**config.mk**
```make
export PLATFORM = asap7
export DESIGN_NAME = cache_ctrl_wb
export DESIGN_NICKNAME = d
export VERILOG_FILES = /design/src/rtl/cache_ctrl_wb.sv
export SDC_FILE = /design/constraint.sdc
export NUM_CORES = 1
export LEC_CHECK = 0
export CAP_MARGIN = 10
export CORE_AREA = 2.5 2.5 21.4 21.6
export CORNER = BC
export DETAILED_ROUTE_END_ITERATION = 10
export DIE_AREA = 0 0 23.9 24.1
export DONT_BUFFER_PORTS = 1
export PLACE_DENSITY = 0.54
export SYNTH_ARGS = -nofsm -noshare
export SYNTH_HDL_FRONTEND = slang
export SYNTH_SLANG_ARGS = --single-unit
```
**constraint.sdc**
```tcl
# times in ps, capacitances in fF
create_clock -name CLK -period 320 [get_ports CLK]
set_input_delay 32 -clock CLK [delete_from_list [all_inputs] [get_ports CLK]]
set_output_delay 32 -clock CLK [all_outputs]
set_load 2 [all_outputs]
```
**src/rtl/cache_ctrl_wb.sv**
```systemverilog
// cache_ctrl_wb
//   Write-back, write-allocate controller for a 256-line direct-mapped data
//   cache holding one 32-bit word per line. It sits between the CPU data port,
//   the cache array and main memory. Dirty victims are written back and missing
//   lines are refilled over a req/ack memory handshake. Hit, miss and
//   write-back statistics are kept in saturating counters.
//
// Ports
//   CLK, Reset                 clock; asynchronous active-high reset
//   cpu_req/we/addr/wdata      CPU access, held stable until cpu_ready
//   cpu_ready, cpu_rdata       access completion and load data
//   c_addr/we/wdata/dirty      cache array address and write port
//   c_hit/v/d/rdata/rep_tag    cache array lookup results at c_addr
//   mem_req/we/addr/wdata      memory request (we=1 write-back, we=0 refill)
//   mem_rdata, mem_ack         refill data and single-cycle completion pulse
//   hit_cnt/miss_cnt/wb_cnt    saturating statistics counters
module cache_ctrl_wb #(
  parameter int TAG_W   = 22,
  parameter int INDEX_W = 8,
  parameter int CNT_W   = 32
) (
  input  logic              CLK,
  input  logic              Reset,
  input  logic              cpu_req,
  input  logic              cpu_we,
  input  logic [31:0]       cpu_addr,
  input  logic [31:0]       cpu_wdata,
  output logic              cpu_ready,
  output logic [31:0]       cpu_rdata,
  output logic [31:0]       c_addr,
  output logic              c_we,
  output logic [31:0]       c_wdata,
  output logic              c_dirty,
  input  logic              c_hit,
  input  logic              c_v,
  input  logic              c_d,
  input  logic [31:0]       c_rdata,
  input  logic [TAG_W-1:0]  c_rep_tag,
  output logic              mem_req,
  output logic              mem_we,
  output logic [31:0]       mem_addr,
  output logic [31:0]       mem_wdata,
  input  logic [31:0]       mem_rdata,
  input  logic              mem_ack,
  output logic [CNT_W-1:0]  hit_cnt,
  output logic [CNT_W-1:0]  miss_cnt,
  output logic [CNT_W-1:0]  wb_cnt
);

  typedef enum logic [1:0] {COMPARE, WRITEBACK, ALLOCATE} state_t;

  state_t      state, next_state;
  logic [31:0] req_addr;
  logic        refilled;
  logic        miss_evt;
  logic        wb_evt;
  logic        refill_evt;

  // State register plus the miss address, refill flag and statistics.
  // The re-compare hit that follows a refill is not a real hit, so the
  // refilled flag suppresses hit_cnt for exactly that one completion.
  always_ff @(posedge CLK or posedge Reset) begin
    if (Reset) begin
      state    <= COMPARE;
      req_addr <= '0;
      refilled <= 1'b0;
      hit_cnt  <= '0;
      miss_cnt <= '0;
      wb_cnt   <= '0;
    end else begin
      state <= next_state;
      if (miss_evt)
        req_addr <= cpu_addr;
      if (refill_evt)
        refilled <= 1'b1;
      else if (cpu_ready)
        refilled <= 1'b0;
      if (cpu_ready && !refilled && hit_cnt != '1)
        hit_cnt <= hit_cnt + CNT_W'(1);
      if (miss_evt && miss_cnt != '1)
        miss_cnt <= miss_cnt + CNT_W'(1);
      if (wb_evt && wb_cnt != '1)
        wb_cnt <= wb_cnt + CNT_W'(1);
    end
  end

  // Next-state and output decode. Outside COMPARE the array is addressed by
  // the latched req_addr, so a misbehaving CPU cannot redirect the refill.
  always_comb begin
    next_state = state;
    cpu_ready  = 1'b0;
    cpu_rdata  = c_rdata;
    c_addr     = cpu_addr;
    c_we       = 1'b0;
    c_wdata    = cpu_wdata;
    c_dirty    = 1'b0;
    mem_req    = 1'b0;
    mem_we     = 1'b0;
    mem_addr   = {req_addr[31:2], 2'b00};
    mem_wdata  = '0;
    miss_evt   = 1'b0;
    wb_evt     = 1'b0;
    refill_evt = 1'b0;
    unique case (state)
      COMPARE: begin
        if (cpu_req) begin
          if (c_hit) begin
            cpu_ready = 1'b1;
            if (cpu_we) begin
              c_we    = 1'b1;
              c_dirty = 1'b1;
            end
          end else begin
            miss_evt   = 1'b1;
            next_state = (c_v && c_d) ? WRITEBACK : ALLOCATE;
          end
        end
      end
      WRITEBACK: begin
        // The victim's address is rebuilt from its resident tag.
        c_addr    = req_addr;
        mem_req   = 1'b1;
        mem_we    = 1'b1;
        mem_addr  = {c_rep_tag, req_addr[INDEX_W+1:2], 2'b00};
        mem_wdata = c_rdata;
        if (mem_ack) begin
          wb_evt     = 1'b1;
          next_state = ALLOCATE;
        end
      end
      ALLOCATE: begin
        c_addr  = req_addr;
        mem_req = 1'b1;
        c_wdata = mem_rdata;
        if (mem_ack) begin
          c_we       = 1'b1;
          refill_evt = 1'b1;
          next_state = COMPARE;
        end
      end
      default: next_state = COMPARE;
    endcase
  end

endmodule

```
After elaboration in Yosys (flattened, before gate mapping):

Cells that the tools add are included.
Widths: inputs -> output; s select.

* input port bits: 158
* word-level logic and storage cells: 56
* output and inout port bits: 261
* flip-flop bits (word level): 131

* $add $sub $neg: 3
* muxes and demuxes: 28
* reductions and logical operators: 10
* equal/unequal tests: 9

Operators with widths (count)
* $mux 32: 4
* $add 32x1->32 const B: 3
* $ne 32x32->1 const B: 3
* $mux 1: 17
* $mux 2: 5
* $ne 2x2->1 const B: 4
* $pmux 2 s3: 1
* $logic_and 1x1->1: 5
* $reduce_and 4->1: 1
* $eq 2x1->1 const B: 1
* $eq 2x2->1 const B: 1
* $logic_not 2->1: 1
* $pmux 1 s2: 1
* $reduce_bool 2->1: 1
* $reduce_or 2->1: 1
* $logic_not 1->1: 1

Depth between registers and ports, before layout:

Gate-level depths: netlist of run 1.

* depth after elaboration: 5
* mapped depth: 8
* depth with buffers taken out: 5

Worst setup path before layout of run 1:

No wires, ideal clock.

* path kind: register to register
* from: register hit_cnt[0]
* to: register hit_cnt[26]
* stages on the path, launching flop included: 6
* required time: 305.3 ps
* path buffers: 0
* slack: 88.2 ps
* data arrival time: 217.1 ps
* clock period less this slack: 231.8 ps
* path through: DFFASRHQNx1 > OR3x4 > OR5x1 > OR3x1 > OR5x1 > XNOR2x2

* cells in the longest elaborated chain, start to end: 2
* elaborated cells between the ends (all ways): 3
* classes of those cells: 1 x add/sub; 1 x eq/ne; 1 x reduce/logical

Ends and longest elaborated chain
* from (decl): line 45 `output logic [CNT_W-1:0] hit_cnt,`
* from (signal assigned): line 79 `hit_cnt <= hit_cnt + CNT_W'(1);`
* parallel branches: the longest is 2 deep, another holds $add 32x1->32

Parallel ways; which one is timed is not known.
A chain may end at the register's enable or synchronous reset.

Worst setup path after layout of run 1:

* from: register state[1]
* to: output c_wdata[31]

* cells in the longest elaborated chain, start to end: 2

Ends and longest elaborated chain
* from (decl): line 52 `state_t state, next_state;`
* from (signal assigned): line 71 `state <= next_state;`
* $eq 2x2->1: line 104 `unique case (state)`
* $mux 32: line 104
* to (decl): line 32 `output logic [31:0] c_wdata,`

No other way between the ends.

==> impl_metrics.json, run 1 <==
{
  "root_buffer": "BUFx4",
  "status": "complete, no violations",
  "port-buffer-count": 0,
  "start_kind": "register",
  "fin_worst_skew_ps": 3.95,
  "fin_tns_setup_ps": 0,
  "clk_latency_ps": 64,
  "antenna_cells": 0,
  "synth_area_per_cell_um2": 0.133,
  "drv_slew": 0,
  "p_sw_share_pct": 38.8,
  "wl_m2_um": 1280,
  "dr_total_vias": 9563,
  "cellLeakagePower_uw": 0.0751,
  "synth.yosys.seq_area_share_pct": 40.3,
  "dp_hpwl_um": 3350,
  "ys_types": 31,
  "min_path_type": "input port to register",
  "htreeDepth": 4,
  "placementRows": 70,
  "power_frac_comb_pct": 44.4,
  "ios": 419,
  "ant_nets": 0,
  "final_net_count": 1278,
  "wl_m3_um": 1950,
  "p_sw_uw": 1090,
  "worst-path-max-fanout": 33,
  "ir_worst_vdd_mv": 4.47,
  "cts-buffers-inserted": 17,
  "numClockSinks": 131,
  "die_w_um": 23.9,
  "postLayoutCoreUtil_pct": 39.8,
  "syn_area_um2": 123,
  "vias_per_cell": 7.53,
  "core_um2": 356,
  "final_cells": 1270,
  "wl_um": 4190,
  "rsz0062_at_grt": "no",
  "fin_crit_sh_pct": 91.4,
  "synth_xor_area_share_pct": 10.9,
  "clk_path_buf_depth": 2,
  "intPower_uw": 1720,
  "start_util_pct": 34.6,
  "relSlewSlack_pct": 61.5,
  "grt_use_total_pct": 8.28,
  "grt_start_max_net_pins": 52,
  "synthAdderAreaFrac_pct": 0,
  "hold_viol_final": 0,
  "timing.rr.start": "state[0]",
  "synth.area.top_cells": "DFFASRHQNx1, XNOR2x2, OA21x2",
  "synth_compound_area_share_pct": 10.8,
  "cp.required_ps": 288,
  "seqPwrFrac_pct": 31.3,
  "yosys_warnings": 1,
  "synth-seq-cells": 131,
  "gp_congestion": 0.548,
  "crit_arrival_ps": 260,
  "drive_gt1_share_pct": 29.8,
  "synth_top_area_share_pct": 40.3,
  "max_cap_viol_count": 0,
  "die_y_um": 24.1,
  "dp_cells": 1127,
  "crit_start": "state[1]",
  "wire_per_inst_um": 3.30,
  "cts_resized": 0,
  "setup_viol": 0,
  "tightestPinTransition_ps": 123,
  "synth_comb_area_leader": "simple AND/OR/NAND/NOR gates",
  "p_clk_share_pct": 24.3,
  "drc": 0,
  "powerDensity_nw_per_um2": 19800,
  "grt_pass1_wl_um": 5780,
  "dr_wl_m4_um": 619,
  "yosys.area_share.simple_pct": 28.3,
  "first_global_vias": 8426,
  "worst_setup_path_end_kind": "primary output",
  "overflow": 0,
  "finalCriticalPeriod_ps": 292,
  "drt-initial-drc-count": 242,
  "fmax_ghz": 3.42,
  "cts_tree": "done",
  "path_class": "register to primary output",
  "first_pass_iters": 4,
  "synth_top_area_cell": "DFFASRHQNx1",
  "syn_inst": 929,
  "min_from": "mem_ack",
  "area.growth.synth_to_final_pct": 15.0,
  "die_area_um2": 576,
  "clk_pin_slew_ps": 11
}
[kinds of logic (layout without fill, tap and decap cells)]
kind of cell | Yosys count | in the layout
XOR/XNOR | 83 | 83
other | 2 | 133
buffers and inverters | 207 | 277
AO/OA/AOI/OAI | 137 | 137
AND/OR/NAND/NOR | 369 | 369
flip-flops | 131 | 131
[synthesized netlist by cell type (all sizes together)]
cell type	n
INV	114
NOR3	5
BUF	93
AO32	1
AND2	11
NAND2	69
OAI21	7
OR3	55
AO21	59
TIEHI	1
OR2	11
XNOR2	83
OR5	26
AOI211	1
NOR2	40
DFFASRHQN	131
AOI21	2
TIELO	1
OR4	69
AND3	69
AND5	6
AND4	8
OA21	67
[layer usage]
layer  GRT usage [%]  part of all wire [%]  up-vias
M7                 0                     0        -
M2              14.8                    30     5224
M4              5.03                    15      221
M5              4.26                   8.1        0
M3              16.6                    47      773
M6                 0                     0        0
M1                 -                     -     3345
[worst paths after layout]
| kind | cells past startpoint | slack, ps | to |
|---|---|---|---|
| setup / recovery | 5 | 28 | c_wdata[31] |
| hold / removal | 3 | 3 | wb_cnt[4] |
| setup reg to reg | 7 | 66 | req_addr[15] |
| hold reg to reg | 1 | 40 | miss_cnt[31] |
| max in group asynchronous | 5 | 223 | wb_cnt[13] |
| min in group asynchronous | 4 | 13 | hit_cnt[7] |
[power groups by stage]
| stage | sequential, µW | combinational [µW] | clock (µW) |
|---|---|---|---|
| after floorplan | 871 | 1060 | 0 |
| after global placement | 893 | 1140 | 0 |
| after detailed placement | 896 | 1140 | 0 |
| after CTS | 886 | 1250 | 695 |
| after global routing | 891 | 1310 | 714 |
| final | 880 | 1250 | 685 |
[critical path, cell delays in order, from the launching register on]
cell,delay (ps)
DFFASRHQNx1,48
INVx2,14
BUFx3,30
NAND2x1,29
BUFx3,32
AO21x1,28
[registers in the layout, summed over array words and instances, names as in the netlist]
name / count
refilled: 1
hit_cnt: 32
wb_cnt: 32
miss_cnt: 32
req_addr: 32
state: 2
[timing repair]
action,CTS,global route
endpoints found under the hold margin,93,0
hold buffers,110,0
endpoints found under the setup margin,0,12
setup buffers,0,4
[placed cells by master (no fill, tap or decap)]
| cell | instances |
|---|---|
| OA21x2 | 67 |
| INVx3 | 3 |
| OAI21x1 | 7 |
| NAND2x2 | 1 |
| AND2x2 | 11 |
| AND4x1 | 8 |
| BUFx4 | 1 |
| AOI211x1 | 1 |
| BUFx12 | 3 |
| BUFx10 | 16 |
| DFFASRHQNx1 | 131 |
| OR5x1 | 26 |
| BUFx2 | 112 |
| NOR2x1 | 40 |
| NAND2x1 | 68 |
| OR3x1 | 52 |
| OR2x2 | 11 |
| INVx2 | 1 |
| XNOR2x2 | 77 |
| OR3x4 | 1 |
| AND3x1 | 69 |
| AO21x1 | 59 |
| BUFx8 | 5 |
| TIELOx1 | 2 |
| INVx1 | 112 |
| BUFx6f | 3 |
| AO32x1 | 1 |
| BUFx3 | 21 |
| NOR3x1 | 5 |
| OR3x2 | 2 |
| TIEHIx1 | 131 |
| XNOR2x1 | 6 |
| OR4x1 | 67 |
| AOI21x1 | 2 |
| AND5x1 | 6 |
| OR4x2 | 2 |
[metrics by stage]
| stage | instance area, µm² | hold WS (ps) | total power, µW | worst slack [ps] |
|---|---|---|---|---|
| 4_1_cts | 141 | 0.935 | 2830 | 6.14 |
| 3_5_place_dp | 128 | 37.3 | 2040 | 63.6 |
| 5_1_grt | 142 | 0.168 | 2910 | 18.4 |
| 6_report | 142 | 3.46 | 2810 | 27.5 |
| 2_1_floorplan | 129 | 36.9 | 1930 | 44.1 |
| 3_3_place_gp | 128 | 37.2 | 2030 | 67.3 |
[layout make-up]
cell class,instances,area [µm²]
clock buffer,27,5.09
fill,1720,214
inverter,114,5.03
tie,133,5.82
tap,140,4.08
multi-input combinational,589,61.6
clock inverter,2,0.146
sequential,131,49.7
timing repair buffer,134,10.3
Power figures use the tool's default switching activity.
==> run 2, diff against run 1 <==
--- a/config.mk
+++ b/config.mk
@@ -6,12 +6,12 @@
 export NUM_CORES = 1
 export LEC_CHECK = 0
 export CAP_MARGIN = 10
-export CORE_AREA = 2.5 2.5 21.4 21.6
+export CORE_AREA = 2.5 2.5 19.4 19.6
 export CORNER = BC
 export DETAILED_ROUTE_END_ITERATION = 10
-export DIE_AREA = 0 0 23.9 24.1
+export DIE_AREA = 0 0 21.9 22.1
 export DONT_BUFFER_PORTS = 1
-export PLACE_DENSITY = 0.54
+export PLACE_DENSITY = 0.63
 export SYNTH_ARGS = -nofsm -noshare
 export SYNTH_HDL_FRONTEND = slang
 export SYNTH_SLANG_ARGS = --single-unit
==> run 2 against run 1 <==
The flow now finishes with violations (hold timing). Combinational power is essentially flat. Worst setup slack lost 10 ps. Via count shrank 0.39%. Non-clock buffer count shrank 7. Critical path depth grew 1. Die area shrank 16%. Largest power group unchanged. Highest routed layer unchanged.
==> impl_metrics.json, run 2 (synthesized netlist as in run 1, its figures left out) <==
{
  "slowest_delay_ps": 45,
  "ir_worst_vdd_mv": 6.42,
  "relSlewSlack_pct": 53.1,
  "setup_viol": 0,
  "powerDensity_nw_per_um2": 19600,
  "vias_per_cell": 7.62,
  "fin_crit_sh_pct": 94.5,
  "wire_per_inst_um": 3.28,
  "cts-buffers-inserted": 17,
  "placementRows": 62,
  "fin_worst_skew_ps": 4.70,
  "first_global_vias": 8500,
  "cellLeakagePower_uw": 0.0745,
  "clk_latency_ps": 64,
  "die_area_um2": 484,
  "grt_pass1_wl_um": 5750,
  "worst-path-max-fanout": 37,
  "core_um2": 282,
  "cpLargestDelayFamily": "simple AND/OR/NAND/NOR gates",
  "htreeDepth": 4,
  "cts_tree": "done",
  "grt_start_max_net_pins": 63,
  "final_net_count": 1271,
  "drv_slew": 0,
  "placed_area_um2": 127,
  "start_kind": "register",
  "grt_use_total_pct": 9.80,
  "clk_pin_slew_ps": 13,
  "die_w_um": 21.9,
  "clk_path_buf_depth": 2,
  "first_pass_iters": 4,
  "port-buffer-count": 0,
  "critPathBufInv": 2,
  "status": "finished, violations left",
  "ant_nets": 0,
  "path_class": "register to primary output",
  "fmax_ghz": 3.31,
  "dp_hpwl_um": 3330,
  "overflow": 0,
  "drt-initial-drc-count": 219,
  "hold_viol_final": 1,
  "design_area_um2": 141,
  "violations": "hold timing",
  "tightestPinTransition_ps": 150,
  "worstPathCellList": "BUFx4f > AND2x2 > OR2x2 > BUFx6f > NAND2x1 > OA21x2",
  "antenna_cells": 0,
  "rsz0062_at_grt": "no",
  "max_cap_viol_count": 0,
  "root_buffer": "BUFx4",
  "numClockSinks": 131,
  "final_cell_mix": "DFFASRHQNx1, TIEHIx1, INVx1",
  "wl_um": 4100,
  "die_y_um": 22.1,
  "worst_setup_path_end_kind": "primary output",
  "crit_arrival_ps": 270,
  "drive_gt1_share_pct": 29.7,
  "dr_total_vias": 9526,
  "start_util_pct": 43.7,
  "ios": 419,
  "min_path_type": "input port to async pin",
  "holdWs_ps": -0.596,
  "drc": 0,
  "worst_path_max_delay_cell": "DFFASRHQNx1",
  "finalCriticalPeriod_ps": 302,
  "fin_tns_setup_ps": 0,
  "gp_congestion": 0.652,
  "area.growth.synth_to_final_pct": 14.3,
  "p_total_uw": 2770,
  "postLayoutCoreUtil_pct": 49.9,
  "cp.required_ps": 288
}
[run 2: routing by layer]
metal / track usage (%) / share of wire, % / routed length (µm)
M2: 17.6 / 31 / 1280
M6: 0 / 0 / 0
M7: 0 / 0 / 0
M5: 4.15 / 7.4 / 304
M4: 6.67 / 15 / 619
M3: 19.7 / 46 / 1900
[run 2: repair_timing]
action | in CTS | in global routing
hold endpoints to repair | 99 | 0
setup buffers | 2 | 2
resized for setup | 2 | 0
endpoints found under the setup margin | 50 | 33
hold buffers | 107 | 0
gates cloned | 0 | 0
[run 2: per-stage QoR]
stage	worst slack, ps	hold WS (ps)	std cells
2_1_floorplan	44.1	36.9	1060
3_3_place_gp	54.8	37.2	1107
3_5_place_dp	48.0	37.2	1107
4_1_cts	6.10	0.0977	1248
5_1_grt	6.96	1.53	1250
6_report	17.6	-0.596	1250
[run 2: power by group]
group	total [µW]	switching (µW)	leakage, µW	internal (µW)
Clock	647	267	0.00457	380
Sequential	882	173	0.0153	709
Combinational	1240	665	0.0547	573
Total	2770	1100	0.0745	1660
[run 2: worst paths after layout]
path | start | to | slack, ps | cells past startpoint
min in group CLK | c_hit | miss_cnt[3] | 6 | 3
worst max register to register | state[0] | hit_cnt[23] | 54 | 7
worst min register to register | miss_cnt[31] | miss_cnt[31] | 40 | 1
max in group asynchronous | Reset | hit_cnt[18] | 237 | 3
worst max-delay path | state[0] | c_addr[27] | 18 | 6
worst min-delay path | Reset | hit_cnt[2] | -0.6 | 2
[run 2: layout make-up]
| class | instances | area (µm²) |
|---|---|---|
| clock inverters | 10 | 1.06 |
| inverters | 114 | 5.03 |
| well taps | 124 | 3.62 |
| tie cells | 133 | 5.82 |
| repair buffers | 127 | 9.81 |
| clock buffers | 22 | 4.20 |
| flip-flops and latches | 131 | 49.7 |
| multi-input cells | 589 | 61.7 |
| fillers | 1462 | 141 |
==> run 3, diff against run 2 <==
--- a/config.mk
+++ b/config.mk
@@ -5,13 +5,13 @@
 export SDC_FILE = /design/constraint.sdc
 export NUM_CORES = 1
 export LEC_CHECK = 0
+export BUFFER_PORTS_ARGS = -buffer_cell BUFx2_ASAP7_75t_R
 export CAP_MARGIN = 10
 export CORE_AREA = 2.5 2.5 19.4 19.6
 export CORNER = BC
 export DETAILED_ROUTE_END_ITERATION = 10
 export DIE_AREA = 0 0 21.9 22.1
-export DONT_BUFFER_PORTS = 1
-export PLACE_DENSITY = 0.63
+export PLACE_DENSITY = 0.72
 export SYNTH_ARGS = -nofsm -noshare
 export SYNTH_HDL_FRONTEND = slang
 export SYNTH_SLANG_ARGS = --single-unit
==> run 3 against run 2 <==
The run now ends clean. Worst setup slack worse by 7.4 ps. First-iteration DRC count is 11% higher. Cell count is 30% higher. Via count is 16% higher. Clock power is 1% lower. Power is 10% higher. Die area stayed put. Maximum frequency is 2.4% lower. Critical path type unchanged. Critical endpoint is now c_wdata[15]. Largest cell class unchanged.
==> impl_metrics.json, run 3 (synthesized netlist as in run 1, its figures left out) <==
{
  "path_class": "register to primary output",
  "cellLeakagePower_uw": 0.0926,
  "first_global_vias": 9987,
  "ff2ff_setup_slack_ps": 66,
  "antenna_cells": 0,
  "grt_start_max_net_pins": 50,
  "grt_use_total_pct": 10.4,
  "cpLargestDelayFamily": "buffers and inverters",
  "start_kind": "register",
  "r2r_cells": 6,
  "core_um2": 282,
  "worst_setup_path_end_kind": "primary output",
  "slowest_delay_ps": 60,
  "multi_input_area_um2": 61.6,
  "worstPathCellList": "INVx2 > BUFx3 > NAND2x1 > BUFx3 > AO21x1 > BUFx2",
  "first_pass_iters": 4,
  "hold_viol_final": 0,
  "grt_pass1_wl_um": 6220,
  "min_path_type": "input port to async pin",
  "root_buffer": "BUFx4",
  "worst_path_max_delay_cell": "DFFASRHQNx1",
  "vias_per_cell": 6.82,
  "cp_common_cell": "BUFx3",
  "ant_nets": 0,
  "numClockSinks": 131,
  "die_area_um2": 484,
  "overflow": 0,
  "tightestPinTransition_ps": 102,
  "drive_gt1_share_pct": 47.2,
  "die_y_um": 22.1,
  "critPathBufInv": 4,
  "placementRows": 62,
  "status": "complete, no violations",
  "powerDensity_nw_per_um2": 18100,
  "wl_m3_um": 2020,
  "worst-path-max-fanout": 33,
  "area.growth.synth_to_final_pct": 36.2,
  "drc": 0,
  "relSlewSlack_pct": 68.1,
  "placed_area_um2": 158,
  "finalCriticalPeriod_ps": 310,
  "n_fill_cell": 1570,
  "reg2reg_to": "hit_cnt[17]",
  "die_w_um": 21.9,
  "clk_latency_ps": 64,
  "cp.required_ps": 288,
  "crit_start": "state[1]",
  "fmax_ghz": 3.23,
  "wl_m2_um": 1400,
  "holdWs_ps": 3.44,
  "dr_wl_m4_um": 717,
  "setup_viol": 0,
  "crit_arrival_ps": 278,
  "fin_tns_setup_ps": 0,
  "design_area_um2": 168,
  "clk_pin_slew_ps": 15,
  "start_util_pct": 43.7,
  "timing.rr.start": "hit_cnt[0]",
  "htreeDepth": 4,
  "final_net_count": 1646,
  "cts-buffers-inserted": 17,
  "final_cell_mix": "BUFx2, DFFASRHQNx1, TIEHIx1",
  "rsz0062_at_grt": "no",
  "drv_slew": 0,
  "clk_path_buf_depth": 2,
  "drt-initial-drc-count": 243,
  "final_cells": 1625,
  "ios": 419,
  "wl_um": 4360,
  "port-buffer-count": 416,
  "gp_congestion": 0.630,
  "fin_worst_skew_ps": 5.87,
  "ir_worst_vdd_mv": 6.58,
  "dp_hpwl_um": 3620,
  "dp_cells": 1524,
  "postLayoutCoreUtil_pct": 59.5,
  "layout_commonest_cell": "BUFx2",
  "fin_crit_sh_pct": 96.8,
  "max_cap_viol_count": 0,
  "wire_per_inst_um": 2.68,
  "dr_total_vias": 11100,
  "cts_tree": "done",
  "seqCellArea_um2": 49.7
}
run 3: cell types whose count changed in the layout (fill, tap and decap cells not counted), sizes merged:
cell  before  now
INV      123  125
BUF      149  522
run 3: power by group:
part	leakage [µW]	total, µW	internal, µW	switching, µW
combinational	0.0729	1520	773	748
sequential	0.0153	887	709	178
clock	0.00444	638	350	287
run 3: layout make-up:
class	instances	area share, %
repair buffers	502	22.0
well taps	124	2.15
flip-flops and latches	131	29.6
clock inverters	12	0.825
tie cells	133	3.47
inverters	114	3.00
multi-input cells	589	36.7
clock buffers	20	2.23
run 3: worst max path at each step:
| stage | endpoint | depth (start not counted) |
|---|---|---|
| floorplan | hit_cnt[0] | 1 |
| global placement | hit_cnt[26] | 6 |
| detailed placement | hit_cnt[26] | 6 |
| CTS | mem_addr[15] | 6 |
| global route | c_wdata[15] | 6 |
| finish | c_wdata[15] | 6 |
run 3: worst register-to-register path: cells and delay by family (launching register included):
kind | cells | stage delay [ps]
buf+inv | 1 | 36
flops | 1 | 54
xor+xnor | 1 | 21
simple gates | 4 | 128
run 3: per-stage QoR:
| step | power (µW) | setup WS (ps) |
|---|---|---|
| 6_report | 3050 | 10.2 |
| 5_1_grt | 3140 | 1.82 |
| 4_1_cts | 3060 | 7.64 |
| 3_5_place_dp | 2400 | 72.3 |
| 3_3_place_gp | 2390 | 74.7 |
| 2_1_floorplan | 1930 | 44.1 |
run 3: metal layers:
| layer | track usage (%) | up-vias | share of wire, % |
|---|---|---|---|
| M2 | 19.6 | 5909 | 32 |
| M4 | 7.66 | 192 | 16 |
| M7 | 0 | - | 0 |
| M5 | 3.11 | 0 | 5.0 |
| M3 | 20.6 | 893 | 46 |
| M1 | - | 4085 | - |
| M6 | 0 | 0 | 0 |
run 3: timing repair:
| action | CTS | global route |
|---|---|---|
| resized for setup | 0 | 1 |
| endpoints found under the setup margin | 0 | 18 |
| hold buffers | 68 | 0 |
| setup buffers | 0 | 1 |
| endpoints found under the hold margin | 67 | 0 |
